$ cat src/rtl/mem_access_stage.sv
`default_nettype none
// ============================================================================
// Module      : mem_access_stage
// Description : MEM-stage controller. Holds a dcache request for lw/sw/ll/sc
//               until dhit, tracks the LL/SC link and latches the result.
// Revision    : 1.0
// ============================================================================
module mem_access_stage #(
    parameter int ADDR_W = 32,
    parameter int DATA_W = 32
) (
    input  logic              CLK,
    input  logic              nRST,
    input  logic              ex_valid,
    input  logic              ex_memRd,
    input  logic              ex_memWr,
    input  logic              ex_ll,
    input  logic              ex_sc,
    input  logic [ADDR_W-1:0] ex_addr,
    input  logic [DATA_W-1:0] ex_wdata,
    input  logic              ex_halt,
    input  logic              dhit,
    input  logic [DATA_W-1:0] dmemload,
    input  logic              snoop_inv,
    input  logic [ADDR_W-1:0] snoop_addr,
    output logic              dmemREN,
    output logic              dmemWEN,
    output logic [ADDR_W-1:0] dmemaddr,
    output logic [DATA_W-1:0] dmemstore,
    output logic              mem_stall,
    output logic              mem_done,
    output logic [DATA_W-1:0] mem_result,
    output logic              halt_out,
    output logic              link_valid,
    output logic [ADDR_W-1:0] link_addr
);

    localparam logic [1:0] IDLE     = 2'd0;
    localparam logic [1:0] ACCESS   = 2'd1;
    localparam logic [1:0] COMPLETE = 2'd2;

    logic [1:0]        r_state;
    logic              r_is_ll;
    logic              r_is_sc;

    logic              w_memop;
    logic              w_scfail;
    logic              w_halt_set;
    logic              w_link_valid_nx;
    logic [ADDR_W-1:0] w_link_addr_nx;
    logic              w_unused;

    function automatic logic same_word(input logic [ADDR_W-1:0] a,
                                       input logic [ADDR_W-1:0] b);
        return a[ADDR_W-1:2] == b[ADDR_W-1:2];
    endfunction

    assign w_memop    = ex_valid & (ex_memRd | ex_memWr | ex_ll | ex_sc);
    assign w_scfail   = ex_sc & ~(link_valid & same_word(link_addr, ex_addr));
    // EX/MEM still holds the finished instruction while in COMPLETE
    assign w_halt_set = ex_valid & ex_halt & (r_state != COMPLETE);
    assign mem_stall  = ((r_state == IDLE) & w_memop & ~halt_out) | (r_state == ACCESS);
    assign w_unused   = &{1'b0, snoop_addr[1:0]};

    // Own completion is applied first so a same-word snoop in that cycle wins
    always_comb begin
        w_link_valid_nx = link_valid;
        w_link_addr_nx  = link_addr;
        if ((r_state == ACCESS) && dhit) begin
            if (r_is_ll) begin
                w_link_valid_nx = 1'b1;
                w_link_addr_nx  = dmemaddr;
            end else if (r_is_sc) begin
                w_link_valid_nx = 1'b0;
            end else if (dmemWEN && same_word(dmemaddr, link_addr)) begin
                w_link_valid_nx = 1'b0;
            end
        end
        if (snoop_inv && same_word(snoop_addr, w_link_addr_nx)) begin
            w_link_valid_nx = 1'b0;
        end
    end

    always_ff @(posedge CLK or negedge nRST) begin
        if (!nRST) begin
            r_state    <= IDLE;
            r_is_ll    <= 1'b0;
            r_is_sc    <= 1'b0;
            dmemREN    <= 1'b0;
            dmemWEN    <= 1'b0;
            dmemaddr   <= '0;
            dmemstore  <= '0;
            mem_done   <= 1'b0;
            mem_result <= '0;
            halt_out   <= 1'b0;
            link_valid <= 1'b0;
            link_addr  <= '0;
        end else begin
            link_valid <= w_link_valid_nx;
            link_addr  <= w_link_addr_nx;
            mem_done   <= 1'b0;
            if (w_halt_set) begin
                halt_out <= 1'b1;
            end
            case (r_state)
                IDLE: begin
                    if (w_memop && w_scfail) begin
                        r_state    <= COMPLETE;
                        mem_result <= '0;
                        mem_done   <= 1'b1;
                    end else if (w_memop && !halt_out) begin
                        r_state   <= ACCESS;
                        dmemaddr  <= ex_addr;
                        dmemstore <= ex_wdata;
                        dmemREN   <= ex_memRd | ex_ll;
                        dmemWEN   <= ex_memWr | ex_sc;
                        r_is_ll   <= ex_ll;
                        r_is_sc   <= ex_sc;
                    end
                end
                ACCESS: begin
                    if (dhit) begin
                        dmemREN  <= 1'b0;
                        dmemWEN  <= 1'b0;
                        r_state  <= COMPLETE;
                        mem_done <= 1'b1;
                        if (dmemREN) begin
                            mem_result <= dmemload;
                        end else if (r_is_sc) begin
                            mem_result <= DATA_W'(1);
                        end
                    end
                end
                COMPLETE: r_state <= IDLE;
                default:  r_state <= IDLE;
            endcase
        end
    end

endmodule
`default_nettype wire
$ cat config.mk
export PLATFORM = ihp-sg13g2
export DESIGN_NAME = mem_access_stage
export DESIGN_NICKNAME = d
export VERILOG_FILES = /design/src/rtl/mem_access_stage.sv
export SDC_FILE = /design/constraint.sdc
export NUM_CORES = 1
export LEC_CHECK = 0
export BUFFER_PORTS_ARGS = -buffer_cell sg13g2_buf_1
export CAP_MARGIN = 20
export CELL_PAD_IN_SITES_DETAIL_PLACEMENT = 0
export CELL_PAD_IN_SITES_GLOBAL_PLACEMENT = 2
export CORE_AREA = 35 35 255 203
export DETAILED_ROUTE_END_ITERATION = 16
export DIE_AREA = 0 0 290 238
export GPL_TIMING_DRIVEN = 0
export HOLD_SLACK_MARGIN = 0.06
export PLACE_DENSITY = 0.88
export SLEW_MARGIN = 0
export SYNTH_ARGS = -nofsm -noshare
export SYNTH_HDL_FRONTEND = slang
export SYNTH_SLANG_ARGS = --single-unit
$ cat constraint.sdc
create_clock -name CLK -period 1.9 [get_ports CLK]
set_input_delay 0.285 -clock CLK [delete_from_list [all_inputs] [get_ports CLK]]
set_output_delay 0.285 -clock CLK [all_outputs]
set_load 0.005 [all_outputs]
==> metrics.txt <==
# TYPE chip_impl_metric gauge
chip_impl_metric{name="via_per_inst",unit=""} 5.77
chip_impl_info{name="critPathLaunchType",value="flop"} 1
chip_impl_metric{name="final_stage_net_count",unit=""} 1063
chip_impl_metric{name="skew",unit="ns"} 0.00930
chip_impl_metric{name="drt_iter0_drc",unit=""} 249
chip_impl_metric{name="synth_mux_area_share",unit="%"} 12.9
chip_impl_metric{name="globalRouteOverflowTotal",unit=""} 0
chip_impl_metric{name="clock_latency_at_the_later_pin_of_the_worst_skew_pair",unit="ns"} 0.37
chip_impl_metric{name="synth-compound-area-share",unit="%"} 6.77
chip_impl_metric{name="critPathArrivalTime",unit="ns"} 2.07
chip_impl_metric{name="core",unit="µm²"} 35700
chip_impl_metric{name="fin_cells",unit=""} 932
chip_impl_metric{name="numPortBuffers",unit=""} 268
chip_impl_metric{name="global_route_wire_length_before_repair",unit="µm"} 55100
chip_impl_metric{name="number_of_register_bits_inferred_by_synthesis",unit=""} 137
chip_impl_metric{name="ir_worst_vdd",unit="V"} 0.0116
chip_impl_metric{name="hpwl",unit="µm"} 33900
chip_impl_metric{name="antenna_left",unit=""} 0
chip_impl_metric{name="chipHeight",unit="µm"} 238
chip_impl_metric{name="synth_nets",unit=""} 696
chip_impl_metric{name="routed_wl",unit="µm"} 39800
chip_impl_metric{name="groute.usage.overall",unit="%"} 7.50
chip_impl_metric{name="post_synth_num_cell_types",unit=""} 32
chip_impl_metric{name="cts.clk_slew.worst_paths",unit="ns"} 0.03
chip_impl_metric{name="metal2_length",unit="µm"} 19100
chip_impl_info{name="critPathTopFamily",value="simple AND/OR/NAND/NOR gates"} 1
chip_impl_metric{name="finalCoreUtilization",unit="%"} 45.2
chip_impl_info{name="rsz0062_at_grt",value="false"} 1
chip_impl_metric{name="ys_seq_area_share",unit="%"} 55.3
chip_impl_info{name="synth.largest_area_cell",value="dfrbpq_1"} 1
chip_impl_info{name="min_delay_path_class",value="input port to flop"} 1
chip_impl_metric{name="nFillCells",unit=""} 2106
chip_impl_metric{name="htree_levels",unit=""} 5
chip_impl_metric{name="synthesis.yosys.warnings",unit=""} 1
chip_impl_metric{name="largest_net_degree_at_the_start_of_global_routing",unit=""} 17
chip_impl_metric{name="grt_antenna_before_repair",unit=""} 0
chip_impl_info{name="cells_along_the_critical_path",value="xnor2_1 > nand4_1 > nor4_2 > a21o_1 > and2_1 > buf_8 > buf_8 > buf_2 > mux2_1"} 1
chip_impl_metric{name="metal4_wirelength",unit="µm"} 253
chip_impl_metric{name="place.detailed.instances",unit=""} 871
chip_impl_metric{name="cap_viol_max_count",unit=""} 0
chip_impl_metric{name="drc_errors",unit=""} 0
chip_impl_metric{name="final.period_utilization",unit="%"} 95.9
chip_impl_info{name="outcome",value="finished, violations left"} 1
chip_impl_metric{name="clock-sinks",unit=""} 137
chip_impl_metric{name="seqCellArea",unit="µm²"} 6720
chip_impl_metric{name="worst-path-buf-inv",unit=""} 3
chip_impl_metric{name="final_hold_viol_count",unit=""} 0
chip_impl_metric{name="setup_viol",unit=""} 0
chip_impl_metric{name="min_cycle_time_layout",unit="ns"} 1.82
chip_impl_metric{name="maxClockFrequency",unit="MHz"} 549
chip_impl_info{name="cp_slowest_cell",value="nand4_1"} 1
chip_impl_metric{name="cp_slowest_stage_delay",unit="ns"} 0.30
chip_impl_info{name="clk_root_buffer_cell",value="buf_8"} 1
chip_impl_metric{name="starting_density_of_the_core",unit="%"} 33.9
chip_impl_metric{name="drive_gt1_share",unit="%"} 10.8
chip_impl_metric{name="num_rows",unit=""} 43
chip_impl_metric{name="flow.area_growth_from_synthesis",unit="%"} 33.2
chip_impl_metric{name="syn_inst",unit=""} 558
chip_impl_metric{name="top_area_cell_type_share_of_the_netlist_area",unit="%"} 55.3
chip_impl_metric{name="first_global_vias",unit=""} 6087
chip_impl_metric{name="power.static_leakage",unit="µW"} 1.33
chip_impl_metric{name="final-max-slew-violation-count",unit=""} 0
chip_impl_info{name="violations",value="fanout limit"} 1
chip_impl_info{name="cp-end-kind",value="flop"} 1
chip_impl_metric{name="die_area",unit="µm²"} 69000
chip_impl_metric{name="slew_headroom",unit="%"} 86.6
chip_impl_metric{name="timing.critical_path.required",unit="ns"} 2.15
chip_impl_metric{name="cts_buffers",unit=""} 49
chip_impl_metric{name="worst_pin_slew",unit="ns"} 0.336
chip_impl_metric{name="power_density",unit="nW/µm²"} 639
chip_impl_info{name="timing_worst_setup_path_type",value="flop to flop"} 1
chip_impl_metric{name="dpl_worst_slack",unit="ns"} -0.605
chip_impl_metric{name="synth_simple_gate_area_share",unit="%"} 10.7
chip_impl_metric{name="vias",unit=""} 5373
chip_impl_metric{name="wl_metal3",unit="µm"} 20400
chip_impl_metric{name="syn_avg_cell_area",unit="µm²"} 21.7
chip_impl_metric{name="minimum_setup_slack_in_the_final_design",unit="ns"} 0.0770
chip_impl_metric{name="yosys.area_share.xor_xnor",unit="%"} 9.93
chip_impl_metric{name="routed_wire_length_per_instance",unit="µm"} 42.7
chip_impl_metric{name="pins_over_their_fanout_limit",unit=""} 1
chip_impl_metric{name="tapCellCount",unit=""} 0
chip_impl_info{name="cell_repeated_most_along_the_worst_path",value="buf_8"} 1
chip_impl_metric{name="drt-pass1-iter-count",unit=""} 4
chip_impl_info{name="tritoncts_clock_tree",value="done"} 1
chip_impl_metric{name="i_o_pins",unit=""} 272
chip_impl_metric{name="gp_routability_congestion",unit=""} 0.595
chip_impl_metric{name="area_of_the_multi_input_gates",unit="µm²"} 4910
chip_impl_metric{name="synth.cell_area",unit="µm²"} 12100
chip_impl_info{name="ys_top_cells_by_area",value="dfrbpq_1 55%, mux2_1 13%, xnor2_1 9.5%"} 1
chip_impl_metric{name="floorplan.die.width",unit="µm"} 290
chip_impl_info{name="main_combinational_cell_family_by_area_after_synthesis",value="multiplexers"} 1
chip_impl_metric{name="antenna_cells",unit=""} 0
chip_impl_metric{name="ctsLongestPathBuffers",unit=""} 3
chip_impl_metric{name="critical_path.max_fanout",unit=""} 8
==> area by class of cell <==
cell class	count	share of cell area [%]
Clock inverter	9	0.303
Clock buffer	49	9.31
Buffer	23	2.64
Multi-Input combinational cell	376	30.4
Sequential cell	137	41.6
Inverter	22	0.741
Timing Repair Buffer	316	15.0
==> synth_stat cells <==
cell,count
inv_1,22
dfrbpq_1,137
a221oi_1,1
buf_2,6
nor4_2,1
nand2b_1,24
buf_4,2
nor2b_1,2
nand2_2,1
nor3_2,1
xnor2_1,79
buf_8,9
nor3_1,1
nand3b_1,1
and2_1,33
o21ai_1,15
nor2_1,7
nand4_1,22
a22oi_1,12
nand2_1,10
or2_1,2
mux2_1,86
and3_1,8
buf_16,2
a21oi_1,12
xor2_1,4
buf_1,4
and2_2,2
nor2_2,1
a21o_1,34
nor4_1,10
nand3_1,7
==> path summary, 6_finish.rpt <==
check,slack [ns],endpoint,start,cells past startpoint
worst max-delay path,0.08,dmemstore[5],link_addr[5],9
worst min-delay path,0.09,halt_out,ex_halt,3
worst max register to register,0.08,dmemstore[5],link_addr[5],9
worst min register to register,0.29,halt_out,halt_out,1
max in group asynchronous,0.72,dmemstore[18],nRST,6
min in group asynchronous,0.44,link_addr[7],nRST,3
==> worst reg2reg max path: cells and delay by family (launching register included) <==
kind                      cells  stage delay, ns
AOI/OAI and AO/OA             1            0.19
xor gates and xnor gates      1            0.13
buffers and inverters         3            0.32
DFF                           1            0.21
muxes                         1            0.18
and+or+nand+nor               3            0.67
==> report_power, final <==
part           switching [µW]  total (µW)  internal (µW)
sequential                438        5220           4780
clock                    1070        3580           2510
combinational             739        1520            783
==> through the flow <==
step	power (µW)	setup TNS, ns	cell area, µm²	hold WS, ns
final	10300	0	16200	0.0887
after global placement	6780	-278.47	14100	0.283
after CTS	10400	0	16000	0.0687
after global routing	10700	0	16200	0.0631
after floorplan	5870	0	12100	0.279
after detailed placement	6770	-30.68	14400	0.286
==> layer usage <==
metal,vias up,share of wire [%],GRT usage [%]
Metal2,2528,48,16.3
Metal5,-,0.0075,0
Metal1,2803,-,-
Metal4,2,0.64,0
Metal3,40,51,13.9
==> state kept, by name, summed over array words and instances (netlist names) <==
| name | cells |
|---|---|
| dmemWEN | 1 |
| mem_result | 32 |
| link_addr | 32 |
| mem_done | 1 |
| dmemaddr | 32 |
| link_valid | 1 |
| r_is_sc | 1 |
| halt_out | 1 |
| dmemREN | 1 |
| r_state | 2 |
| dmemstore | 32 |
| r_is_ll | 1 |
==> cell families after synthesis <==
logic type | count (synthesis)
multiplexers | 86
AND/OR/NAND/NOR | 133
XOR/XNOR | 83
AO/OA/AOI/OAI | 74
flip-flops | 137
buffers and inverters | 45
==> placed cells by master, fill, tap and decap left out, types with 8 or more instances in the layout <==
cell	n
nand4_1	22
mux2_1	86
inv_1	31
dfrbpq_1	130
buf_8	47
a21oi_1	11
and3_1	8
and2_1	33
nand2_1	10
buf_16	18
buf_1	302
nor4_1	8
nand2b_1	24
a22oi_1	12
xnor2_1	79
o21ai_1	15
a21o_1	34
buf_2	13
==> repair_timing <==
action                                  CTS  global route
endpoints found under the setup margin   90            79
hold endpoints to repair                  0             1
setup buffers                             0             2
gates resized for setup                  21            21
pin swaps                                 6            12
hold buffers                              0             1
Note: power is estimated with default switching activity, not from simulation.
